--- config.mk ---
export PLATFORM = asap7
export DESIGN_NAME = tft_fill_engine
export DESIGN_NICKNAME = d
export VERILOG_FILES = /design/src/rtl/tft_fill_engine.sv
export SDC_FILE = /design/constraint.sdc
export NUM_CORES = 1
export LEC_CHECK = 0
export BUFFER_PORTS_ARGS = -buffer_cell BUFx2_ASAP7_75t_R
export CAP_MARGIN = 20
export CORE_MARGIN = 1
export CORE_UTILIZATION = 42
export CORNER = BC
export CTS_CLUSTER_DIAMETER = 15
export CTS_CLUSTER_SIZE = 16
export DETAILED_ROUTE_END_ITERATION = 16
export PLACE_DENSITY = 0.58
export SLEW_MARGIN = 30
export SYNTH_ARGS = -nofsm -noshare
export SYNTH_HDL_FRONTEND = slang
export SYNTH_SLANG_ARGS = --single-unit
--- constraint.sdc ---
# times in ps, capacitances in fF
create_clock -name csi_clk -period 940 [get_ports csi_clk]
set_input_delay 94 -clock csi_clk [delete_from_list [all_inputs] [get_ports csi_clk]]
set_output_delay 94 -clock csi_clk [all_outputs]
set_load 10 [all_outputs]
--- src/rtl/tft_fill_engine.sv ---
// Rectangle-fill accelerator for the TFT path. Takes a window and a colour
// through a small CSR slave, then masters the LCD slave with the column/row/
// memory-write setup words followed by one colour word per pixel.
module tft_fill_engine #(
  parameter int          WR_LOW  = 2,
  parameter int          WR_HIGH = 2,
  parameter logic [15:0] CMD_COL = 16'h002A,
  parameter logic [15:0] CMD_ROW = 16'h002B,
  parameter logic [15:0] CMD_MEM = 16'h002C,
  parameter int          CW      = 18
) (
  input  logic        csi_clk,
  input  logic        csi_reset,
  input  logic        avs_chipselect_n,
  input  logic [2:0]  avs_address,
  input  logic        avs_write_n,
  input  logic [15:0] avs_writedata,
  output logic [15:0] avs_readdata,
  output logic        avm_chipselect_n,
  output logic        avm_write_n,
  output logic [1:0]  avm_address,
  output logic [15:0] avm_writedata,
  output logic        eng_busy,
  output logic        irq
);

  typedef enum logic [2:0] {S_IDLE, S_LOW, S_HOLD, S_GAP, S_FIN} state_t;

  localparam logic [3:0] LOW_LOAD  = 4'(WR_LOW - 1);
  localparam logic [3:0] HIGH_LOAD = 4'(WR_HIGH - 1);
  localparam logic [3:0] PIX_IDX   = 4'd11;

  state_t          state;
  logic [15:0]     x0, x1, y0, y1, color;
  logic            irq_en, done, err, abort_pend;
  logic [3:0]      word_idx;
  logic [3:0]      phase_cnt;
  logic [CW-1:0]   pix_cnt;

  logic            csr_wr, ctrl_wr, start_req, clr_req, abort_req;
  logic            busy, window_bad, last_word;
  logic [CW-1:0]   dx, dy, npix;
  logic [3:0]      nxt_idx;
  logic [1:0]      nxt_addr;
  logic [15:0]     nxt_data;

  assign csr_wr     = !avs_chipselect_n && !avs_write_n;
  assign ctrl_wr    = csr_wr && (avs_address == 3'd5);
  assign start_req  = ctrl_wr && avs_writedata[0];
  assign clr_req    = ctrl_wr && avs_writedata[1];
  assign abort_req  = ctrl_wr && avs_writedata[2];
  assign busy       = (state != S_IDLE);
  assign window_bad = (x1 < x0) || (y1 < y0);

  // Pixel count is computed modulo 2^CW, which equals truncating the full product
  assign dx   = {{(CW-16){1'b0}}, x1} - {{(CW-16){1'b0}}, x0} + CW'(1);
  assign dy   = {{(CW-16){1'b0}}, y1} - {{(CW-16){1'b0}}, y0} + CW'(1);
  assign npix = dx * dy;

  // Word 10 ends the setup; with zero pixels it is the last word of the fill
  assign last_word = ((word_idx == 4'd10) && (pix_cnt == '0)) ||
                     ((word_idx == PIX_IDX) && (pix_cnt == CW'(1)));
  assign nxt_idx   = (word_idx == PIX_IDX) ? PIX_IDX : word_idx + 4'd1;

  assign eng_busy = busy;
  assign irq      = done & irq_en;

  // Payload of the word that follows the current one
  always_comb begin
    nxt_addr = 2'b11;
    nxt_data = color;
    case (nxt_idx)
      4'd1:    nxt_data = {8'h00, x0[15:8]};
      4'd2:    nxt_data = {8'h00, x0[7:0]};
      4'd3:    nxt_data = {8'h00, x1[15:8]};
      4'd4:    nxt_data = {8'h00, x1[7:0]};
      4'd5:    begin nxt_addr = 2'b10; nxt_data = CMD_ROW; end
      4'd6:    nxt_data = {8'h00, y0[15:8]};
      4'd7:    nxt_data = {8'h00, y0[7:0]};
      4'd8:    nxt_data = {8'h00, y1[15:8]};
      4'd9:    nxt_data = {8'h00, y1[7:0]};
      4'd10:   begin nxt_addr = 2'b10; nxt_data = CMD_MEM; end
      default: nxt_data = color;
    endcase
  end

  // CSR read mux, combinational from address
  always_comb begin
    avs_readdata = 16'h0000;
    case (avs_address)
      3'd0:    avs_readdata = x0;
      3'd1:    avs_readdata = x1;
      3'd2:    avs_readdata = y0;
      3'd3:    avs_readdata = y1;
      3'd4:    avs_readdata = color;
      3'd5:    avs_readdata = {12'h000, irq_en, err, done, busy};
      default: avs_readdata = 16'h0000;
    endcase
  end

  // CSR storage, control strobes and the word-sequencing FSM with registered bus outputs
  always_ff @(posedge csi_clk) begin
    if (csi_reset) begin
      state            <= S_IDLE;
      x0               <= '0;
      x1               <= '0;
      y0               <= '0;
      y1               <= '0;
      color            <= '0;
      irq_en           <= 1'b0;
      done             <= 1'b0;
      err              <= 1'b0;
      abort_pend       <= 1'b0;
      word_idx         <= '0;
      phase_cnt        <= '0;
      pix_cnt          <= '0;
      avm_chipselect_n <= 1'b1;
      avm_write_n      <= 1'b1;
      avm_address      <= 2'b00;
      avm_writedata    <= 16'h0000;
    end else begin
      if (csr_wr && !busy) begin
        case (avs_address)
          3'd0:    x0    <= avs_writedata;
          3'd1:    x1    <= avs_writedata;
          3'd2:    y0    <= avs_writedata;
          3'd3:    y1    <= avs_writedata;
          3'd4:    color <= avs_writedata;
          default: ;
        endcase
      end
      if (ctrl_wr) irq_en <= avs_writedata[3];
      if (clr_req) done <= 1'b0;
      if (abort_req && busy && (state != S_FIN)) abort_pend <= 1'b1;

      case (state)
        S_IDLE: begin
          abort_pend <= 1'b0;
          if (start_req) begin
            done <= 1'b0;
            err  <= 1'b0;
            if (window_bad) begin
              err  <= 1'b1;
              done <= 1'b1;
            end else begin
              pix_cnt          <= npix;
              word_idx         <= 4'd0;
              phase_cnt        <= LOW_LOAD;
              state            <= S_LOW;
              avm_chipselect_n <= 1'b0;
              avm_write_n      <= 1'b0;
              avm_address      <= 2'b10;
              avm_writedata    <= CMD_COL;
            end
          end
        end
        S_LOW: begin
          if (phase_cnt == 4'd0) begin
            state       <= S_HOLD;
            avm_write_n <= 1'b1;
          end else begin
            phase_cnt <= phase_cnt - 4'd1;
          end
        end
        S_HOLD: begin
          state            <= S_GAP;
          avm_chipselect_n <= 1'b1;
          phase_cnt        <= HIGH_LOAD;
        end
        S_GAP: begin
          if (phase_cnt != 4'd0) begin
            phase_cnt <= phase_cnt - 4'd1;
          end else if (abort_pend || abort_req) begin
            state      <= S_IDLE;
            abort_pend <= 1'b0;
          end else if (last_word) begin
            state <= S_FIN;
            done  <= 1'b1;
          end else begin
            if (word_idx == PIX_IDX) pix_cnt <= pix_cnt - CW'(1);
            word_idx         <= nxt_idx;
            phase_cnt        <= LOW_LOAD;
            state            <= S_LOW;
            avm_chipselect_n <= 1'b0;
            avm_write_n      <= 1'b0;
            avm_address      <= nxt_addr;
            avm_writedata    <= nxt_data;
          end
        end
        S_FIN: begin
          state <= S_IDLE;
        end
        default: state <= S_IDLE;
      endcase
    end
  end

endmodule

==> impl.org, run 1 <==
** Status
- Status :: complete, no violations

** Setup path
- STA puts the critical path data arrival time at 969 ps.
- Reg2Reg Setup Slack :: 16 ps
- Critical Setup Path Class :: reg2reg
- The worst setup path is launched from a register.
- On the worst path, the slowest cell contributes a delay of 43 ps.
- STA classifies the critical path endpoint as a register.
- Endpoint required time on the critical path :: 985 ps
- Slowest stage cell, crit path :: FAx1_ASAP7_75t_R
- Along the worst path, the maximum fanout reaches 13.

** Final layout
- Post-Route Utilization :: 45.9%
- Synth-to-layout area growth :: 8.46%
- Net total in the final layout :: 1950
- Cells with a size suffix above 1 make up 43.7% of the layout.
- The repair_antennas step left the layout with diodes totalling 0.

** Clock tree
- After clock tree synthesis, the clock-pin slew on the worst setup and hold paths is 11 ps.
- CTS placed an instance of BUFx8_ASAP7_75t_R at the clock tree root.
- CTS Sinks :: 133
- CTS tree :: built
- Buffers inserted to repair hold after CTS numbered 0.
- Clock insertion delay at the later pin of the skew report :: 78 ps
- Total number of H-tree levels :: 4
- The number of clock buffers added by TritonCTS is 17.
- Buffer levels on the longest clock path :: 2

** Placed design
- Count of buffers inserted at the top-level ports :: 60
- Hpwl dp :: 4.07 mm
- Final weighted congestion in routability-driven placement :: 0.603
- Dpl ws :: -11.3 ps

** Logic synthesis
- Dominant cells by area after synthesis :: DFFHQNx1_ASAP7_75t_R 18%, FAx1_ASAP7_75t_R 10%, XNOR2x2_ASAP7_75t_R 7.9%
- In the synthesized netlist the dominant register cell turns out to be DFFHQNx1_ASAP7_75t_R.
- Counting every net in the synthesized netlist gives 1886.
- The synthesized design contains 133 register bits.
- Number of different library cells in the post-synthesis netlist :: 48
- Synthesis warning total :: 1
- The largest total area in the synthesized netlist belongs to DFFHQNx1_ASAP7_75t_R.
- After synthesis, the mean cell area works out to 0.121 sq um.
- By count the netlist is led by 222 x INVx1_ASAP7_75t_R, 175 x NAND2x1_ASAP7_75t_R, 154 x AND2x2_ASAP7_75t_R, 133 x DFFHQNx1_ASAP7_75t_R.
- Share of the synthesized area in the top cell type :: 18.2%
- Async set-reset flop share out of synthesis :: 0%
- Of the synthesized area, sequential elements account for 18.2%.
- INVx1_ASAP7_75t_R is the most common cell in the netlist.
- Synthesis produced a netlist whose cell count is 1758.
- Post-synthesis cell area :: 213 sq um

** Die
- From bottom edge to top edge, the die measures 24.5 microns.
- From left edge to right edge, the die measures 24.5 microns.
- Area of the die :: 601 sq um
- Row cnt :: 83
- Core area :: 503 sq um
- For this configuration, the core starts out at a cell density of 42.3%.
- Num ports :: 61

** STA
- Setup repair after global routing could not meet its margin everywhere.
- Slew at the pin with the worst max-slew slack :: 166 ps
- Of the available clock period, the critical path in the final layout requires 98.3%.
- Fmax :: 1080 MHz
- After routing, the total negative slack on setup checks comes to 0 ps.
- Final setup violating endpoints :: 0
- The count of final hold-check violations is 0.
- Headroom to the max-slew limit came out at 48.1%.
- Min Clock Period, post-route :: 924 ps
- The number of max-slew violations in the final report is 0.
- Post-route clock skew :: 27.1 ps
- Setup slack on the critical path of the routed design comes to 15.6 ps.

** Job
- Across the run, the number of max-cap violations was 0.

** Power and ir drop
- Power spread over the standard cell area amounts to 7900 nW/um^2.
- Leakage power total :: 173 nW
- Comb power frac :: 67.9%
- Sw Ratio :: 38.1%
- Switching power summed over all nets :: 0.000695 W
- The clock network burns 18.4% of the power.
- Highest ir drop seen on vdd :: 4.79 mV
- The internal power of the cells totals 0.00113 W.
- Sequential cells account for 13.8% of the total power.

** Route
- Detailed-route wire length per cell :: 2.60 microns
- The first TritonRoute pass finished after 4 iterations.
- Initial drt markers :: 468
- After detailed routing, the number of vias per cell comes to 7.81.
- The routed design has 5.19 mm of wire.
- DR vias :: 15627
- Residual DRC count :: 0
- In this run the remaining antenna-violating nets after routing total 0.

** GRT
- Largest net degree at the start of global routing :: 89
- Overall track demand over capacity in global routing :: 10.3%
- The number of global-route vias before repair was 14153.
- The first global-routing pass estimated 7.89 mm of wire.
- Global routing finished with a remaining overflow of 0.

** Worst hold path
- Hold/Removal Path Class :: reg2reg
[what timing repair did]
item	in CTS	in global routing
pin swaps	9	30
resized for setup	2	14
setup buffers	6	17
cloned	0	0
endpoints found under the setup margin	1	1
hold endpoints to repair	0	0
[worst max-delay path: cells and delay by family (launching register included)]
family / cells / cell delay, ps
DFF: 1 / 41
and+or+nand+nor: 6 / 114
buffers and inverters: 6 / 80
AOI/OAI and AO/OA: 3 / 48
adders and majority gates: 12 / 299
xor gates and xnor gates: 14 / 308
[through the flow]
step | hold slack, ps | area [sq um] | std cells | power, W
5_1_grt | 42.3 | 231 | 2001 | 0.00189
3_3_place_gp | 40.8 | 220 | 1946 | 0.00142
6_report | 40.7 | 231 | 2001 | 0.00183
3_5_place_dp | 40.3 | 220 | 1946 | 0.00142
4_1_cts | 39.9 | 229 | 1984 | 0.00178
2_1_floorplan | 38.9 | 213 | 1758 | 0.00131
[cell families (layout without fill, tap and decap cells)]
family	after synthesis	after routing	synth area share, %
buf+inv	337	414	8.79
simple gates	587	587	25.0
compound gates	383	383	22.2
fa+ha+maj	137	137	12.0
xor+xnor	181	181	13.8
flops	133	133	18.2
[cells in the final DEF, fill, tap and decap left out, types with 10 or more instances in the layout]
cell type and n:
XNOR2x2_ASAP7_75t_R 105, NOR2x1_ASAP7_75t_R 54, OAI21x1_ASAP7_75t_R 19, INVx1_ASAP7_75t_R 219, AND5x1_ASAP7_75t_R 11, OA211x2_ASAP7_75t_R 96
OR3x1_ASAP7_75t_R 35, AOI211x1_ASAP7_75t_R 10, AO32x1_ASAP7_75t_R 12, AND3x1_ASAP7_75t_R 69, BUFx2_ASAP7_75t_R 61, AND2x2_ASAP7_75t_R 152
BUFx16f_ASAP7_75t_R 16, XOR2x2_ASAP7_75t_R 56, MAJx2_ASAP7_75t_R 32, BUFx3_ASAP7_75t_R 91, XNOR2x1_ASAP7_75t_R 19, DFFHQNx1_ASAP7_75t_R 133
AO21x1_ASAP7_75t_R 63, AOI21x1_ASAP7_75t_R 22, AO22x1_ASAP7_75t_R 16, OA21x2_ASAP7_75t_R 38, OA222x2_ASAP7_75t_R 24, AND4x1_ASAP7_75t_R 23
NAND2x1_ASAP7_75t_R 172, OAI22x1_ASAP7_75t_R 24, OA22x2_ASAP7_75t_R 38, OR2x2_ASAP7_75t_R 39, FAx1_ASAP7_75t_R 105
[power groups by stage]
stage               combinational, W  clock (W)  sequential (W)
floorplan                    0.00105          0        0.000254
global placement             0.00116          0        0.000258
detailed placement           0.00117          0        0.000258
CTS                          0.00119   0.000334        0.000251
global route                 0.00130   0.000344        0.000252
finish                       0.00124   0.000335        0.000251
[worst paths after layout]
check	to	depth (start not counted)	start
worst min-delay path	avm_writedata[5]$_SDFFE_PP0P_	1	avm_writedata[5]$_SDFFE_PP0P_
worst min register to register	avm_writedata[5]$_SDFFE_PP0P_	1	avm_writedata[5]$_SDFFE_PP0P_
worst max register to register	pix_cnt[17]$_SDFFE_PP0P_	41	y0[0]$_SDFFE_PP0P_
worst max-delay path	pix_cnt[17]$_SDFFE_PP0P_	41	y0[0]$_SDFFE_PP0P_
[registers in the layout, summed over array words and instances (netlist names)]
name / count
x1: 16
irq_en: 1
y0: 16
state: 3
word_idx: 4
avm_writedata: 16
err: 1
avm_address: 2
y1: 16
pix_cnt: 18
phase_cnt: 4
color: 16
avm_write_n: 1
x0: 16
avm_chipselect_n: 1
done: 1
abort_pend: 1
[cell type report]
cell class | count | area [sq um]
clock buffers | 21 | 6.49
clock inverters | 11 | 1.66
fillers | 2610 | 272
inverters | 226 | 10.0
multi-input cells | 1288 | 156
flip-flops and latches | 133 | 38.8
well taps | 166 | 4.84
repair buffers | 156 | 13.0
[per-layer routing]
metal  GRT usage, %  wire [microns]  vias up  part of all wire (%)
M1                -               -     5779                     -
M2             24.4            2050     8973                    39
M3             21.7            2650      795                    51
M4             2.15             401       80                   7.7
M5             1.62              93        0                   1.8
M6                0               0        0                     0
M7                0               0        -                     0
Power figures use the tool's default switching activity.
==> inputs of run 2 (changes only) <==
ABC_AREA = 1   (was not set)
==> impl.org, run 2 <==
** Clock tree
- The number of buffers added by the clock tree synthesis step is 17 (unchanged).
- Postcts setup bufs :: 0 (-6)
- Clock insertion delay at the later pin of the skew report :: 72 ps (-7 ps)
- Worst-path clk slew :: 11 ps (about the same)
- Count of hold buffers inserted by post-cts repair :: 0 (unchanged)
- CTS Root Buffer Type :: BUFx8_ASAP7_75t_R
- The clock sink total was 133 (unchanged).
- The maximum count of clock buffers along a single path came to 2 (unchanged).
- CTS tree :: built
- Total number of H-tree levels :: 4 (unchanged)
- The quantity of gates resized following cts came to 0 (-2).

** Logic synthesis
- Share of the synthesized area in the top cell type :: 17.7% (-0.46 points)
- Post-synthesis cell area :: 219 sq um (+2.6%)
- Yosys instantiated no cell more often than INVx1_ASAP7_75t_R.
- Synthesized Nets :: 2034 (+7.8%)
- Seq/Total Area, Yosys :: 17.7% (-0.46 points)
- Yosys reg bits :: 133 (unchanged)
- By area the synthesized netlist is led by DFFHQNx1_ASAP7_75t_R 18%, FAx1_ASAP7_75t_R 9.8%, NAND2x1_ASAP7_75t_R 9.4%.
- Leading post-synthesis cells by instance count :: 325 x INVx1_ASAP7_75t_R, 235 x NAND2x1_ASAP7_75t_R, 166 x AND2x2_ASAP7_75t_R, 139 x NOR2x1_ASAP7_75t_R, 133 x DFFHQNx1_ASAP7_75t_R
- The cell count after synthesis was 1906 (+8.4%).
- The total of warnings raised by yosys was 1 (unchanged).
- Syn_area_per_cell :: 0.115 sq um (-5.4%)
- The most used flip-flop cell after synthesis is DFFHQNx1_ASAP7_75t_R.
- Number of different library cells in the post-synthesis netlist :: 44 (-8.3%)
- Cell taking the most area after synthesis :: DFFHQNx1_ASAP7_75t_R
- Async set-reset flop share out of synthesis :: 0% (unchanged)

** Final layout
- Ant. Diodes :: 0 (unchanged)
- The library cell used most frequently in the layout, excluding fill and tap cells, is INVx1_ASAP7_75t_R.
- Net total in the final layout :: 2051 (+5.2%)
- Synth-to-layout area growth :: 6.28%
- Post-Route Utilization :: 45.1% (-0.85 points)
- Number of flip-flops under the largest register name :: 18 (unchanged)
- Top reg by flops :: pix_cnt
- Highest-count cells in the layout ignoring fill and taps :: 324 x INVx1_ASAP7_75t_R, 235 x NAND2x1_ASAP7_75t_R, 166 x AND2x2_ASAP7_75t_R
- Fraction of layout cells with a size suffix above 1 :: 31.7% (-12 points)

** Setup path
- Critical path launch point type :: register
- The stage delay of the slowest cell on the critical path came to 78 ps (+35 ps).
- Worst path most repeated cell :: FAx1_ASAP7_75t_R
- Type of destination of the critical path :: register
- The worst register-to-register path ends at pix_cnt[17]$_SDFFE_PP0P_.
- The slack of the worst reg-to-reg path was 61 ps (+46 ps).
- Endpoint required time on the critical path :: 988 ps (+3 ps)
- The worst path arrival time was 927 ps (-42 ps).
- Worst reg-to-reg path cell count :: 35 (-15%)
- The critical path is of the reg2reg type.
- The maximum fanout encountered on the critical timing path was 6 (-7).
- In this run the critical register-to-register path is launched from x1[1]$_SDFFE_PP0P_.
- The largest individual stage delay along the critical path comes from the cell FAx1_ASAP7_75t_R.

** Power and ir drop
- Sequential share of power :: 12.2% (-1.6 points)
- The net switching power figure was 0.000804 W (+16%).
- The internal power summed over all cells is 0.00105 W (-7.4%).
- The leakage component of the power is 168 nW (-3.1%).
- Highest ir drop seen on vdd :: 3.65 mV (-24%)
- Sw Ratio :: 43.5% (+5.4 points)
- Comb power frac :: 70.5% (+2.6 points)
- The portion of total power attributed to the clock network is 17.3% (-1.1 points).
- The power per cell area was 7960 nW/um^2 (+0.83%).

** Status
- The run finished with clean final reports.

** STA
- The ratio of final minimum period to clock period came to 93.5% (-4.8 points).
- The worst clock skew came to 17.8 ps (-9.35 ps).
- Min Clock Period, post-route :: 879 ps (-45.5 ps)
- Final hold vios :: 0 (unchanged)
- Fmax :: 1140 MHz (+5.2%)
- Max Transition Viols Final :: 0 (unchanged)
- The relative slew slack is 40.6% (-7.4 points).
- Final setup violating endpoints :: 0 (unchanged)
- The slew at the pin with the worst max-slew slack was 190 ps (+23.8 ps).
- The accumulated negative setup slack is 0 ps (unchanged).
- Setup repair after global routing missed its margin :: false

** Worst hold path
- The hold-critical path depth came to 2 (+1).
- The worst hold path begins at avm_chipselect_n$_SDFFE_PP1P_.
- The worst hold path terminates at avm_chipselect_n$_SDFFE_PP1P_.
- Hold/Removal Path Class :: reg2reg

** Route
- The via density per instance is 7.59 (-2.9%).
- The final routed DRC violation total is 0 (unchanged).
- Antenna-violating nets left :: 0 (unchanged)
- The number of detailed-route iterations in the first pass was 4 (unchanged).
- The routed length per placed instance was 2.46 microns (-5.4%).
- Detailed Route WL :: 5.16 mm (-0.56%)
- The first-iteration detailed-routing DRC count came to 363 (-22%).
- The total number of vias is 15955 (+2.1%).

** GRT
- The number of global-route vias before repair came to 14555 (+2.8%).
- Largest net degree at the start of global routing :: 78 (-12%)
- Remaining global-route overflow :: 0 (unchanged)
- Overall track demand over capacity in global routing :: 10.2% (-0.10 points)
- The first-pass GRT wire length came to 7.92 mm (+0.42%).

** Die
- The starting density of the core came to 42.4% (+0.068 points).
- Area of the die :: 616 sq um (+2.4%)
- The placeable core area came to 516 sq um (+2.4%).
- Die width :: 24.8 microns (+1.2%)
- The vertical die dimension was 24.8 microns (+1.2%).
- Num ports :: 61 (unchanged)
- Row cnt :: 84 (+1.2%)

** Placed design
- The count of input and output buffers was 60 (unchanged).
- The sum of net half-perimeters after detailed placement was 4.14 mm (+1.7%).
- The routability congestion estimate from global placement was 0.619 (+2.6%).

** Job
- Max-cap violations :: 0 (unchanged)
run 2: worst max-delay path by stage:
stage	from	slack, ps	depth (start not counted)	end
2_1_floorplan	x1[1]$_SDFFE_PP0P_	116	34	pix_cnt[17]$_SDFFE_PP0P_
3_3_place_gp	x0[0]$_SDFFE_PP0P_	73	36	pix_cnt[17]$_SDFFE_PP0P_
3_5_place_dp	x0[0]$_SDFFE_PP0P_	69	36	pix_cnt[17]$_SDFFE_PP0P_
4_1_cts	x0[0]$_SDFFE_PP0P_	66	36	pix_cnt[17]$_SDFFE_PP0P_
5_1_grt	x1[1]$_SDFFE_PP0P_	22	35	pix_cnt[17]$_SDFFE_PP0P_
6_report	x1[1]$_SDFFE_PP0P_	61	35	pix_cnt[17]$_SDFFE_PP0P_
run 2: kinds of logic after synthesis:
logic type	count (synthesis)	synth area share (%)
AOI/OAI and AO/OA	409	21.2
adders and majority gates	114	10.3
DFF	133	17.7
and+or+nand+nor	680	29.8
buffers and inverters	416	9.58
xor gates and xnor gates	154	11.4
run 2: power groups by stage:
stage,sequential (W),clock (W),combinational [W]
6_report,0.000226,0.000320,0.00130
5_1_grt,0.000226,0.000329,0.00137
4_1_cts,0.000226,0.000320,0.00131
3_5_place_dp,0.000232,0,0.00131
3_3_place_gp,0.000232,0,0.00131
2_1_floorplan,0.000231,0,0.00120
run 2: cell type report:
cell class / count / area (sq um)
clock buffer: 20 / 6.05
clock inverter: 11 / 2.30
fill: 2664 / 283
inverter: 344 / 15.4
multi-input combinational: 1357 / 159
sequential: 133 / 38.8
tap: 168 / 4.90
timing repair buffer: 70 / 6.01
run 2: per-stage QoR:
step | power, W | setup slack, ps | area (sq um) | cells | hold slack, ps
after floorplan | 0.00143 | 116 | 219 | 1906 | 44.4
after global placement | 0.00154 | 72.6 | 223 | 2065 | 45.7
after detailed placement | 0.00155 | 68.6 | 223 | 2069 | 46.1
after CTS | 0.00186 | 66.3 | 232 | 2100 | 46.9
after global routing | 0.00192 | 22.2 | 232 | 2103 | 47.9
final | 0.00185 | 61.1 | 232 | 2103 | 46.4
run 2: critical path: cells and delay by family, from the launching register on:
family | cells | cell delay [ps]
adders and majority gates | 7 | 308
and+or+nand+nor | 12 | 213
DFF | 1 | 66
AOI/OAI and AO/OA | 5 | 75
buffers and inverters | 6 | 78
xor gates and xnor gates | 5 | 109
run 2: metal layers:
| layer | vias up | part of all wire (%) | global-route usage (%) | wire (microns) |
|---|---|---|---|---|
| M2 | 8968 | 39 | 23.9 | 2030 |
| M6 | 0 | 0.058 | 0 | 3 |
| M1 | 5921 | - | - | - |
| M3 | 936 | 49 | 20.7 | 2530 |
| M5 | 4 | 3.4 | 2.49 | 174 |
| M4 | 126 | 8.3 | 2.45 | 427 |
| M7 | - | 0 | 0 | 0 |
==> inputs of run 3 (changes only) <==
ABC_AREA = not set   (was 1)
SKIP_CTS_REPAIR_TIMING = 1   (was not set)
==> impl.org, run 3 (same netlist as run 1, synthesis figures left out) <==
** Die
- The die width is 24.5 microns (-1.2%).
- The area enclosed by the die boundary is 601 sq um (-2.3%).
- Vert. Die Dim :: 24.5 microns (-1.2%)
- The placeable core area was 503 sq um (-2.4%).
- The number of standard-cell rows in the floorplan came to 83 (-1.2%).
- Num ports :: 61 (unchanged)
- Starting utilization of the core area :: 42.3% (-0.068 points)

** Job
- The number of maximum-capacitance constraint violations came to 0 (unchanged).

** Setup path
- The stage delay of the slowest cell on the critical path was 43 ps (-35 ps).
- The worst path arrival time came to 972 ps (+45 ps).
- Critical Setup Path Class :: reg2reg
- The length in cells of the worst reg-to-reg path was 41 (+17%).
- Worst-path maximum fanout :: 13 (+7)
- The worst setup path is captured at a register.
- Critical register-to-register path endpoint :: pix_cnt[17]$_SDFFE_PP0P_
- Reg2reg start :: y0[0]$_SDFFE_PP0P_
- The slowest stage of the critical path is the FAx1_ASAP7_75t_R cell.
- Critical path launch point type :: register
- In this design, the largest share of critical-path delay is due to XOR/XNOR gates.
- The slack of the worst reg-to-reg path was 12 ps (-49 ps).
- The required time at the worst-slack endpoint came to 985 ps (-4 ps).
- The sum of buffers and inverters on the critical path came to 6 (unchanged).

** GRT
- M2 routing resource usage after global routing :: 24.4% (+0.44 points)
- Number of global-route vias before repair :: 14111 (-3.1%)
- Remaining global-route overflow :: 0 (unchanged)
- The first-pass GRT wire length is 7.88 mm (-0.62%).
- GRT M4 Usage :: 2.15% (-0.30 points)
- M3 track utilization from global routing :: 21.7% (+0.95 points)
- Overall track demand over capacity in global routing :: 10.3% (+0.087 points)
- Gr busiest metal :: M2
- The pin count of the biggest net entering global routing was 89 (+14%).

** Final layout
- Number of flip-flops under the largest register name :: 18 (unchanged)
- Top reg by flops :: pix_cnt
- Ant. Diodes :: 0 (unchanged)
- The fraction of final layout cells with drive strength greater than 1 is 43.3% (+12 points).
- Number of filler cells placed in the layout :: 2604 (-2.3%)
- Highest-count cells in the layout ignoring fill and taps :: 219 x INVx1_ASAP7_75t_R, 173 x NAND2x1_ASAP7_75t_R, 152 x AND2x2_ASAP7_75t_R
- Most common cell after layout, fill and taps aside :: INVx1_ASAP7_75t_R
- The utilization of the core after routing is 45.8% (+0.73 points).
- Net total in the final layout :: 1946 (-5.1%)
- Final standard cell count with taps included and fillers excluded :: 1997 (-5.0%)
- The area growth from synthesis to layout is 8.18%.

** Power and ir drop
- The post-route total power was 0.00182 W (-1.5%).
- The maximum vdd ir drop came to 5.24 mV (+43%).
- Pwr/cell area :: 7900 nW/um^2 (-0.77%)
- The leakage component of the power came to 172 nW (+2.8%).

** Route
- Residual DRC count :: 0 (unchanged)
- The first-iteration detailed-routing DRC count was 501 (+38%).
- The routed length per placed instance came to 2.60 microns (+5.7%).
- The via density per instance is 7.80 (+2.7%).
- The post-route antenna net violation count came to 0 (unchanged).
- Detailed Route WL :: 5.18 mm (+0.39%)
- The total number of vias was 15567 (-2.4%).
- The number of detailed-route iterations in the first pass is 4 (unchanged).

** Clock tree
- The number of buffers added by the clock tree synthesis step was 17 (unchanged).
- The clock input transition at the sequential cells of the worst setup and hold paths is 11 ps (about the same).
- The maximum count of clock buffers along a single path came to 2 (unchanged).
- Total number of H-tree levels :: 4 (unchanged)
- In this run the clock root is driven by a BUFx8_ASAP7_75t_R.
- The clock sink total was 133 (unchanged).
- TritonCTS built the clock tree.
- Clock insertion delay at the later pin of the skew report :: 79 ps (+7 ps)

** STA
- Setup repair after global routing missed its margin :: true
- The worst clock skew was 27.4 ps (+9.69 ps).
- The number of failing setup endpoints in the final timing report is 0 (unchanged).
- Max Transition Viols Final :: 0 (unchanged)
- The slew at the pin with the worst max-slew slack was 169 ps (-21.1 ps).
- The count of final hold-check violations was 0 (unchanged).
- The clock period minus final worst setup slack came to 928 ps (+48.8 ps).
- Fmax :: 1080 MHz (-5.3%)
- Setup slack of the critical path after layout :: 12.3 ps (-48.8 ps)
- The ratio of final minimum period to clock period is 98.7% (+5.2 points).
- The accumulated negative setup slack came to 0 ps (unchanged).
- Normalized max-slew margin :: 47.2% (+6.6 points)

** Placed design
- Dpl cells :: 1946 (-5.9%)
- Dpl ws :: -11.3 ps (-79.9 ps)
- Count of buffers inserted at the top-level ports :: 60 (unchanged)
- The routability congestion estimate from global placement came to 0.603 (-2.6%).
- Hpwl dp :: 4.07 mm (-1.7%)

** Worst hold path
- The worst hold path begins at avm_writedata[5]$_SDFFE_PP0P_.
- The worst hold path terminates at avm_writedata[5]$_SDFFE_PP0P_.
- Hold/Removal Path Class :: reg2reg
- Worst hold path stage count :: 1 (-1)

** Status
- Status :: complete, no violations
-- run 3: cell types whose count changed in the layout (fill, tap and decap cells not counted), moves of 41 or more --
cell	delta
NOR2x1_ASAP7_75t_R	-84
INVx1_ASAP7_75t_R	-105
NAND2x1_ASAP7_75t_R	-62
BUFx3_ASAP7_75t_R	+86
XOR2x2_ASAP7_75t_R	-41
XNOR2x2_ASAP7_75t_R	+59
-- run 3: final cells by class --
class                           instances  area [sq um]  area share [%]
Clock inverter                         11          1.66           0.721
Tap cell                              166          4.84            2.10
Multi-Input combinational cell       1288           156            67.7
Timing Repair Buffer                  152          12.6            5.45
Inverter                              226          10.0            4.35
Clock buffer                           21          6.49            2.81
Sequential cell                       133          38.8            16.8
-- run 3: power breakdown --
group | internal (W) | switching, W
sequential | 0.000236 | 0.0000150
combinational | 0.000677 | 0.000558
clock | 0.000215 | 0.000121
total | 0.00113 | 0.000694
-- run 3: worst max path at each step --
stage	from	end	slack [ps]	cells after the start
2_1_floorplan	x0[0]$_SDFFE_PP0P_	pix_cnt[17]$_SDFFE_PP0P_	-16	41
5_1_grt	x0[0]$_SDFFE_PP0P_	pix_cnt[17]$_SDFFE_PP0P_	-14	40
3_3_place_gp	y0[0]$_SDFFE_PP0P_	pix_cnt[17]$_SDFFE_PP0P_	-3	40
6_report	y0[0]$_SDFFE_PP0P_	pix_cnt[17]$_SDFFE_PP0P_	12	41
3_5_place_dp	y0[0]$_SDFFE_PP0P_	pix_cnt[17]$_SDFFE_PP0P_	-11	40
4_1_cts	y0[0]$_SDFFE_PP0P_	pix_cnt[17]$_SDFFE_PP0P_	-21	40
-- run 3: per-stage QoR --
stage                     hold WS (ps)  area [sq um]
final                             40.7           231
after global routing              42.3           231
after CTS                         39.9           228
after detailed placement          40.3           220
after global placement            40.8           220
after floorplan                   38.9           213
-- run 3: layer usage --
metal | wire [microns] | vias up
M1 | - | 5771
M2 | 2080 | 8971
M3 | 2650 | 753
M4 | 366 | 72
M5 | 88 | 0
M6 | 0 | 0
M7 | 0 | -
